`src/rtl/serial_bit_feeder.sv`:
```
// Parallel-in, serial-out feeder for the 1011 sequence detector: one word bit per clock on x.
// Next word can be accepted during the final bit, so consecutive words stream with no idle gap.
module serial_bit_feeder #(
  parameter int WIDTH     = 8,
  parameter bit MSB_FIRST = 1'b1,
  parameter bit IDLE_BIT  = 1'b0
) (
  input  logic             clk,
  input  logic             reset,
  input  logic [WIDTH-1:0] din,
  input  logic             load_valid,
  output logic             load_ready,
  output logic             x,
  output logic             x_valid,
  output logic             last,
  output logic             busy
);

  localparam int CW = $clog2(WIDTH);
  localparam logic [CW-1:0] CNT_LAST = CW'(WIDTH - 1);

  typedef enum logic {
    IDLE,
    SHIFT
  } state_t;

  state_t           state_q, state_d;
  logic [WIDTH-1:0] sreg_q, sreg_d;
  logic [CW-1:0]    cnt_q, cnt_d;
  logic             at_last;
  logic             accept;

  always_ff @(posedge clk or negedge reset) begin
    if (!reset) begin
      state_q <= IDLE;
      sreg_q  <= '0;
      cnt_q   <= '0;
    end else begin
      state_q <= state_d;
      sreg_q  <= sreg_d;
      cnt_q   <= cnt_d;
    end
  end

  always_comb begin
    state_d    = state_q;
    sreg_d     = sreg_q;
    cnt_d      = cnt_q;
    at_last    = (state_q == SHIFT) && (cnt_q == CNT_LAST);
    load_ready = (state_q == IDLE) || at_last;
    accept     = load_valid && load_ready;

    // din is only looked at on an accept, so X on din elsewhere never reaches sreg.
    if (accept) begin
      sreg_d  = din;
      cnt_d   = '0;
      state_d = SHIFT;
    end else if (state_q == SHIFT) begin
      sreg_d = MSB_FIRST ? {sreg_q[WIDTH-2:0], 1'b0} : {1'b0, sreg_q[WIDTH-1:1]};
      if (at_last) begin
        cnt_d   = '0;
        state_d = IDLE;
      end else begin
        cnt_d = cnt_q + CW'(1);
      end
    end
  end

  // Serial outputs are a pure function of the registers.
  always_comb begin
    busy    = (state_q == SHIFT);
    x_valid = busy;
    last    = busy && (cnt_q == CNT_LAST);
    if (busy) begin
      x = MSB_FIRST ? sreg_q[WIDTH-1] : sreg_q[0];
    end else begin
      x = IDLE_BIT;
    end
  end

endmodule

```
`config.mk`:
```
export PLATFORM = asap7
export DESIGN_NAME = serial_bit_feeder
export DESIGN_NICKNAME = d
export VERILOG_FILES = /design/src/rtl/serial_bit_feeder.sv
export SDC_FILE = /design/constraint.sdc
export NUM_CORES = 1
export LEC_CHECK = 0
export ABC_CLOCK_PERIOD_IN_PS = 990
export BUFFER_PORTS_ARGS = -buffer_cell BUFx4_ASAP7_75t_R
export CORE_AREA = 2 2 6.1 6.3
export CORNER = WC
export DETAILED_ROUTE_END_ITERATION = 12
export DIE_AREA = 0 0 8.1 8.3
export GPL_TIMING_DRIVEN = 0
export PLACE_DENSITY = 0.78
export SYNTH_ARGS = -nofsm -noshare
export SYNTH_HDL_FRONTEND = slang
export SYNTH_SLANG_ARGS = --single-unit
```
`constraint.sdc`:
```
# times in ps, capacitances in fF
create_clock -name clk -period 990 [get_ports clk]
set_clock_uncertainty 15 [all_clocks]
set_input_delay 49.5 -clock clk [delete_from_list [all_inputs] [get_ports clk]]
set_output_delay 49.5 -clock clk [all_outputs]
set_load 3 [all_outputs]
```
==> results.ini, run 1 <==
[critical_path]
rr_endpoint = sreg_q[0]
startpoint = cnt_q[1]
r2r_setup_slack_ps = 613
crit_end = load_ready
cp-start-kind = flip-flop
crit_path_end_kind = output port
rr_startpoint = cnt_q[1]
worstRegToRegCells = 4
path_max_fanout = 5
path_class = reg -> out
arrival_ps = 328
cp.required_ps = 926

[clocking]
cts_sinks = 12
cts_tree = done
clkTransAtPathRegs_ps = 33
worstSkewPairLatency_ps = 59
tritoncts.num_buffers = 3
clock_path_buffers = 2
ctsHoldBuffers = 2
cts-resized-gates = 0
htree_levels = 1
clockRootBuffer = BUFx2
post_cts.repair.setup_buffers = 0

[yosys]
ys_seq_area_frac = 0.539
syn_inst = 51
async_flop_share = 1.00
synth_seq_cells = 12
syn_area_per_cell_sq_um = 0.166
synth_top_cell_by_area = DFFASRHQNx1
ys_warn_count = 1
syn_area_sq_um = 8.44
synth_commonest_cells = DFFASRHQNx1 (12), INVx1 (10), AO222x2 (7)
netlist_top_cells_area = DFFASRHQNx1 (54%), AO222x2 (15%), INVx1 (5.2%)
synth_cell_types = 18
yosysMostFrequentCell = DFFASRHQNx1
synth_ff_type = DFFASRHQNx1
yosys.area.top_type_share = 0.539

[timing]
hold_viol = 0
period_minus_slack_ps = 392
finalSetupViolations = 0
rsz0062_at_grt = no
fmax_ghz = 2.55
finalCritPeriodShare = 0.396
holdWs_ps = 12.5
timing.final.max_slew_violations = 0
maxSlewHeadroom = 0.736
setup-tns-final_ps = 0
worst_slew_pin_slew_ps = 84.5

[placement]
io_buffer_count = 15
hpwl_microns = 133
place.gp.congestion = 0.506
post_dp_cell_area_sq_um = 11.3
placed_cells = 107

[outcome]
status = finished clean

[cells_and_area]
area_growth_pct = 38.5
drive_above_1_share = 0.463
final_area_sq_um = 11.7
antenna_cells = 0
nets = 95
stdcell_count = 112

[detailed_routing]
drc = 0
vias_per_cell = 5.09
vias = 570
wire_per_inst_microns = 1.44
drt_first_pass_iters = 2
ant_nets = 0
drtIter0Drc = 8
wirelength_microns = 161

[power]
p_leak_nw = 109
power_density_nw_per_um2 = 4620
power.total_mw = 0.0540
peakVddDrop_v = 0.00108

[global_route]
grt_max_degree = 13
grt_pass1_wl_microns = 262
grt_overflow = 0
track_usage = 0.0314
grt_pass1_vias = 585

[run]
max_cap_violations = 0

[die]
die_w_microns = 8.10
die_y_microns = 8.30
fp.dieArea_sq_um = 67.2
io_pins = 16
initial_core_util = 0.522
core_sq_um = 16.2
num_rows = 15

[min_path]
hp-class = in -> reg

## cell type report
class | count | area (sq um)
tie | 12 | 0.525
timing repair buffer | 17 | 1.68
sequential | 12 | 4.55
tap | 30 | 0.875
fill | 98 | 4.49
multi-input combinational | 24 | 3.11
buffer | 3 | 0.233
inverter | 11 | 0.510
clock buffer | 3 | 0.219
## critical path, cell delays in order, from the launching register on
cell and delay [ps]:
DFFASRHQNx1 124, OR3x2 81, NAND2x1 22, BUFx4 41
## metal layers
| layer | wire, microns | track usage | vias up |
|---|---|---|---|
| M1 | - | - | 231 |
| M2 | 56 | 0.0540 | 299 |
| M3 | 72 | 0.0576 | 27 |
| M4 | 13 | 0.0180 | 13 |
| M5 | 19 | 0.0268 | 0 |
| M6 | 0 | 0 | 0 |
| M7 | 0 | 0 | - |
## state kept, by name (all words and copies together) (netlist names)
name,count
cnt_q,3
sreg_q,8
busy,1
## cell usage in the layout, fill, tap and decap left out, drive strengths merged
master      n
BUF        23
DFFASRHQN  12
TIEHI      12
INV        11
AO222       7
NOR2        2
NAND2       2
AO21        2
AND2        2
OA21        2
OA31        2
OR3         2
AOI21       1
AO32        1
OAI21       1
## cell families after synthesis
family / count (synthesis) / synth area share
simple gates: 8 / 0.0846
buf+inv: 14 / 0.0881
flops: 12 / 0.539
other cells: 1 / 0.00518
compound gates: 16 / 0.283
## how the worst min path moves through the flow
stage | from | endpoint | cells past startpoint
detailed placement | reset | sreg_q[3] | 1
finish | load_valid | busy | 2
global placement | reset | sreg_q[3] | 1
floorplan | reset | busy | 0
global route | load_valid | busy | 2
CTS | load_valid | busy | 2
## stage by stage
stage	util	setup WS (ps)
floorplan	-	642
global placement	0.700	625
detailed placement	0.700	621
CTS	0.723	598
global route	0.723	587
finish	0.723	598
## report_power, final
part | internal [mW] | switching [mW] | total [mW] | leakage (nW)
clock network | 0.00243 | 0.00333 | 0.00576 | 2.83
logic | 0.0153 | 0.0125 | 0.0279 | 78.7
registers | 0.0171 | 0.00328 | 0.0204 | 27.0
Note: power is estimated with default switching activity, not from simulation.
==> run 2, diff against run 1 <==
- ABC_AREA: unset -> 1
- ABC_CLOCK_PERIOD_IN_PS: 990 -> 410
- CORE_AREA: 2 2 6.1 6.3 -> unset
- CORE_MARGIN: unset -> 2
- CORE_UTILIZATION: unset -> 53
- DIE_AREA: 0 0 8.1 8.3 -> unset
- PLACE_DENSITY: 0.78 -> 0.79
- clock period: 990 -> 410 ps (I/O delays scaled with it)
==> results.ini, run 2 <==
[outcome]
status = finished clean

[min_path]
hp-class = in -> reg

[die]
io_pins = 16  ; unchanged
die_w_microns = 8.30  ; +2.4%
die_y_microns = 8.30  ; about the same
initial_core_util = 0.573  ; +0.0519
fp.dieArea_sq_um = 68.8  ; +2.4%
core_sq_um = 17.1  ; +5.4%
num_rows = 15  ; unchanged

[yosys]
yosys.area.top_type_share = 0.465  ; -0.0739
ys_seq_area_frac = 0.465  ; -0.0739
async_flop_share = 1.00  ; unchanged
syn_area_per_cell_sq_um = 0.130  ; -21%
ys_warn_count = 1  ; unchanged
synth_top_cell_by_area = DFFASRHQNx1
netlist_top_cells_area = DFFASRHQNx1 (46%), NAND2x1 (14%), AOI21x1 (12%)
syn_area_sq_um = 9.78  ; +16%
syn_inst = 75  ; +47%
synth_seq_cells = 12  ; unchanged
synth_cell_types = 13  ; -5
synth_ff_type = DFFASRHQNx1
synth_commonest_cells = NAND2x1 (16), INVx1 (13), DFFASRHQNx1 (12), AOI21x1 (10), AND3x1 (9)
yosysMostFrequentCell = NAND2x1

[cells_and_area]
antenna_cells = 0  ; unchanged
final_area_sq_um = 13.7  ; +17%
drive_above_1_share = 0.313  ; -0.150
nets = 128  ; +35%
stdcell_count = 145  ; +29%
largest_reg_flops = 8  ; unchanged
layout_common_cells = BUFx2 (16), NAND2x1 (16), BUFx4 (15), INVx1 (13)
area_growth_pct = 39.9
regMostFlops = sreg_q

[timing]
period_minus_slack_ps = 377
rsz0062_at_grt = no
hold_viol = 0  ; unchanged
timing.final.max_slew_violations = 0  ; unchanged
setup-tns-final_ps = 0  ; unchanged
worst_slew_pin_slew_ps = 140  ; +55.4 ps
fmax_ghz = 2.65
maxSlewHeadroom = 0.563  ; -0.173
finalSetupViolations = 0  ; unchanged
finalCritPeriodShare = 0.919

[critical_path]
crit_chain = NOR2x2 -> NAND2x2 -> INVx2 -> AOI21x1 -> NAND2x1 -> NAND2x1
critical_path.slowest_cell = DFFASRHQNx1
cp_common_cell = NAND2x1
arrival_ps = 392  ; +64 ps
cp_top_family = simple AND/OR/NAND/NOR gates
path_max_fanout = 8  ; +3
critPathBufInv = 1  ; unchanged
cp.required_ps = 425  ; -501 ps
cp_slowest_stage_delay_ps = 114  ; -10 ps
crit_path_end_kind = flip-flop
cp-start-kind = flip-flop
path_class = reg -> reg

[placement]
post_dp_cell_area_sq_um = 12.7  ; +12%
io_buffer_count = 15  ; unchanged
hpwl_microns = 137  ; +2.8%
placed_cells = 131  ; +22%
place.gp.congestion = 0.528  ; +4.2%

[clocking]
cts_tree = done
tritoncts.num_buffers = 3  ; unchanged
clkTransAtPathRegs_ps = 32  ; about the same
clock_path_buffers = 2  ; unchanged
worstSkewPairLatency_ps = 59  ; about the same
htree_levels = 1  ; unchanged
cts_sinks = 12  ; unchanged
clockRootBuffer = BUFx2

[detailed_routing]
drt_first_pass_iters = 2  ; unchanged
drtIter0Drc = 19  ; +11
vias = 729  ; +28%
drc = 0  ; unchanged
wirelength_microns = 187  ; +16%
ant_nets = 0  ; unchanged
vias_per_cell = 5.03  ; -1.2%
wire_per_inst_microns = 1.29  ; -10%

[global_route]
track_usage = 0.0351  ; +0.00366
grt_max_degree = 13  ; unchanged
grt_pass1_wl_microns = 303  ; +16%
grt_pass1_vias = 707  ; +21%
grt_overflow = 0  ; unchanged

[power]
power.total_mw = 0.126  ; +130%
power_density_nw_per_um2 = 9220  ; +100%
p_leak_nw = 133  ; +23%
peakVddDrop_v = 0.00312  ; +190%

[run]
max_cap_violations = 0  ; unchanged

## run 2: area by class of cell
type / instances / area [sq um]
Buffer: 2 / 0.146
Clock buffer: 3 / 0.219
Fill cell: 94 / 3.37
Inverter: 15 / 0.685
Multi-Input combinational cell: 45 / 4.36
Sequential cell: 12 / 4.55
Tap cell: 30 / 0.875
Tie cell: 12 / 0.525
Timing Repair Buffer: 26 / 2.33
## run 2: worst paths after layout
kind,start,to,slack [ps],cells after the start
max in group asynchronous,reset,cnt_q[1],330,4
min in group asynchronous,reset,cnt_q[2],22,4
worst min-delay path,load_valid,cnt_q[0],4,4
worst min register to register,cnt_q[0],cnt_q[0],87,1
worst max-delay path,cnt_q[0],sreg_q[3],33,6
worst max register to register,cnt_q[0],sreg_q[3],33,6
## run 2: cells by family (layout without fill, tap and decap cells)
group	after synthesis	in the layout	synth area share
simple gates	31	31	0.289
buf+inv	17	46	0.0849
compound gates	14	14	0.156
flops	12	12	0.465
other cells	1	12	0.00447
## run 2: what timing repair did
item                                   CTS  global route
setup buffers                            0             0
endpoints found under the hold margin   20             3
gates resized for setup                  0             0
hold buffers                            10             1
## run 2: stage by stage
step | setup slack (ps) | hold slack (ps) | utilization
5_1_grt | 22.8 | 5.16 | 0.803
4_1_cts | 34.4 | 0.339 | 0.798
2_1_floorplan | 63.3 | -22.7 | -
3_3_place_gp | 42.0 | 14.6 | 0.743
3_5_place_dp | 37.4 | 14.9 | 0.743
6_report | 33.2 | 4.17 | 0.803
## run 2: worst reg2reg max path, stage by stage, from the launching register on
cell         delay (ps)
DFFASRHQNx1         114
NOR2x2               39
NAND2x2              34
INVx2                16
AOI21x1              65
NAND2x1              37
NAND2x1              27
## run 2: report_power, final
group / internal, mW / switching, mW
logic: 0.0282 / 0.0373
registers: 0.0399 / 0.00664
clock network: 0.00587 / 0.00825
total: 0.0739 / 0.0522
## run 2: routing by layer
layer	GRT usage	wire, microns
M6	0	0
M5	0.0249	18
M7	0	0
M2	0.0714	70
M3	0.0594	79
M4	0.0186	19
==> run 3, diff against run 2 <==
- SETUP_SLACK_MARGIN: unset -> 40.0
==> results.ini, run 3 (synthesis results as in run 2) <==
[critical_path]
rr_endpoint = sreg_q[4]
crit_path_end_kind = output port
path_class = reg -> out
path_max_fanout = 4  ; -4
arrival_ps = 319  ; -73 ps
rr_startpoint = cnt_q[0]
cp.required_ps = 375  ; -50 ps
r2r_setup_slack_ps = 57  ; +24 ps
cp-start-kind = flip-flop
worstRegToRegCells = 5  ; -1

[detailed_routing]
wirelength_microns = 186  ; -0.53%
vias_per_cell = 4.97  ; -1.2%
drt_first_pass_iters = 2  ; unchanged
wire_per_inst_microns = 1.27  ; -1.2%
drtIter0Drc = 21  ; +2
vias = 725  ; -0.55%
drc = 0  ; unchanged
ant_nets = 0  ; unchanged

[clocking]
cts_tree = done
cts_sinks = 12  ; unchanged
worstSkewPairLatency_ps = 59  ; about the same
clkTransAtPathRegs_ps = 32  ; about the same
clock_path_buffers = 2  ; unchanged
clockRootBuffer = BUFx2
tritoncts.num_buffers = 3  ; unchanged
htree_levels = 1  ; unchanged

[timing]
period_minus_slack_ps = 354  ; -22.5 ps
hold_viol = 0  ; unchanged
finalCritPeriodShare = 0.864  ; -0.0549
timing.final.max_slew_violations = 0  ; unchanged
maxSlewHeadroom = 0.563  ; about the same
worst_slew_pin_slew_ps = 140  ; +0.0796 ps
setup-tns-final_ps = 0  ; unchanged
finalSetupViolations = 0  ; unchanged
fmax_ghz = 2.82  ; +6.4%
rsz0062_at_grt = no

[cells_and_area]
nets = 129  ; +0.78%
drive_above_1_share = 0.319  ; +0.00592
fillers = 92  ; -2.1%
stdcell_count = 146  ; +0.69%
largest_reg_flops = 8  ; unchanged
layout_common_cells = BUFx2 (16), NAND2x1 (16), BUFx4 (15), INVx1 (13)
antenna_cells = 0  ; unchanged
utilization = 0.811  ; +0.00855
final_area_sq_um = 13.8  ; +1.1%
area_growth_pct = 41.4
regMostFlops = sreg_q

[outcome]
status = finished clean

[global_route]
grt_max_degree = 13  ; unchanged
track_usage = 0.0353  ; +0.000207
grt_overflow = 0  ; unchanged
grt_pass1_vias = 716  ; +1.3%
grt_pass1_wl_microns = 305  ; +0.66%

[min_path]
min_to = cnt_q[0]
min-delay-start = load_valid
min_path_cells = 4  ; unchanged
hp-class = in -> reg

[run]
max_cap_violations = 0  ; unchanged

[die]
fp.dieArea_sq_um = 68.8  ; unchanged
num_rows = 15  ; unchanged
io_pins = 16  ; unchanged
die_y_microns = 8.30  ; unchanged
core_sq_um = 17.1  ; unchanged
die_w_microns = 8.30  ; unchanged
initial_core_util = 0.573  ; unchanged

[placement]
hpwl_microns = 137  ; unchanged
io_buffer_count = 15  ; unchanged
place.gp.congestion = 0.528  ; unchanged
placed_cells = 131  ; unchanged
post_dp_cell_area_sq_um = 12.7  ; unchanged

[power]
p_leak_nw = 137  ; +2.7%
peakVddDrop_v = 0.00341  ; +9.3%
power_density_nw_per_um2 = 9290  ; +0.69%

[run 3: cell types whose count changed in the layout (fill, tap and decap cells not counted)]
cell    change
BUFx6f      +1
[run 3: how the worst max path moves through the flow]
stage	startpoint	to	slack [ps]	cells past startpoint
after floorplan	cnt_q[0]	cnt_q[0]	63	6
after global placement	cnt_q[0]	sreg_q[3]	42	6
after detailed placement	cnt_q[0]	sreg_q[3]	37	6
after CTS	cnt_q[0]	load_ready	53	4
after global routing	cnt_q[0]	load_ready	42	4
final	cnt_q[0]	load_ready	56	4
[run 3: cell type report]
class	count	area (sq um)	share of cell area
Sequential cell	12	4.55	0.329
Timing Repair Buffer	27	2.48	0.179
Inverter	15	0.685	0.0495
Clock buffer	3	0.219	0.0158
Buffer	2	0.146	0.0105
Multi-Input combinational cell	45	4.36	0.315
Tie cell	12	0.525	0.0379
Tap cell	30	0.875	0.0632
[run 3: power breakdown]
| group | switching, mW | internal [mW] |
|---|---|---|
| clock network | 0.00828 | 0.00587 |
| logic | 0.0375 | 0.0301 |
| registers | 0.00663 | 0.0399 |
| total | 0.0524 | 0.0759 |
[run 3: layer usage]
metal	track usage	vias up	wire length, microns
M7	0	-	0
M6	0	0	0
M5	0.0249	0	18
M4	0.0186	10	19
M3	0.0589	43	80
M2	0.0730	372	67
M1	-	300	-
[run 3: timing repair]
| item | 4_1_cts | 5_1_grt |
|---|---|---|
| endpoints found under the hold margin | 20 | 3 |
| setup buffers | 1 | 0 |
| setup endpoints to repair | 3 | 0 |
| hold buffers | 10 | 1 |
| resized for setup | 0 | 0 |
[run 3: stage by stage]
step / setup slack [ps] / total power [mW] / hold WS (ps)
3_3_place_gp: 42.0 / 0.111 / 14.6
6_report: 55.7 / 0.128 / 4.14
2_1_floorplan: 63.3 / 0.0966 / -22.7
4_1_cts: 53.1 / 0.129 / 0.339
3_5_place_dp: 37.4 / 0.112 / 14.9
5_1_grt: 41.7 / 0.134 / 5.62
[run 3: worst max-delay path: stages, from the launching register on]
cell and delay [ps]:
DFFASRHQNx1 114, NOR2x2 39, NAND2x2 33, NAND2x1 24
BUFx4 48
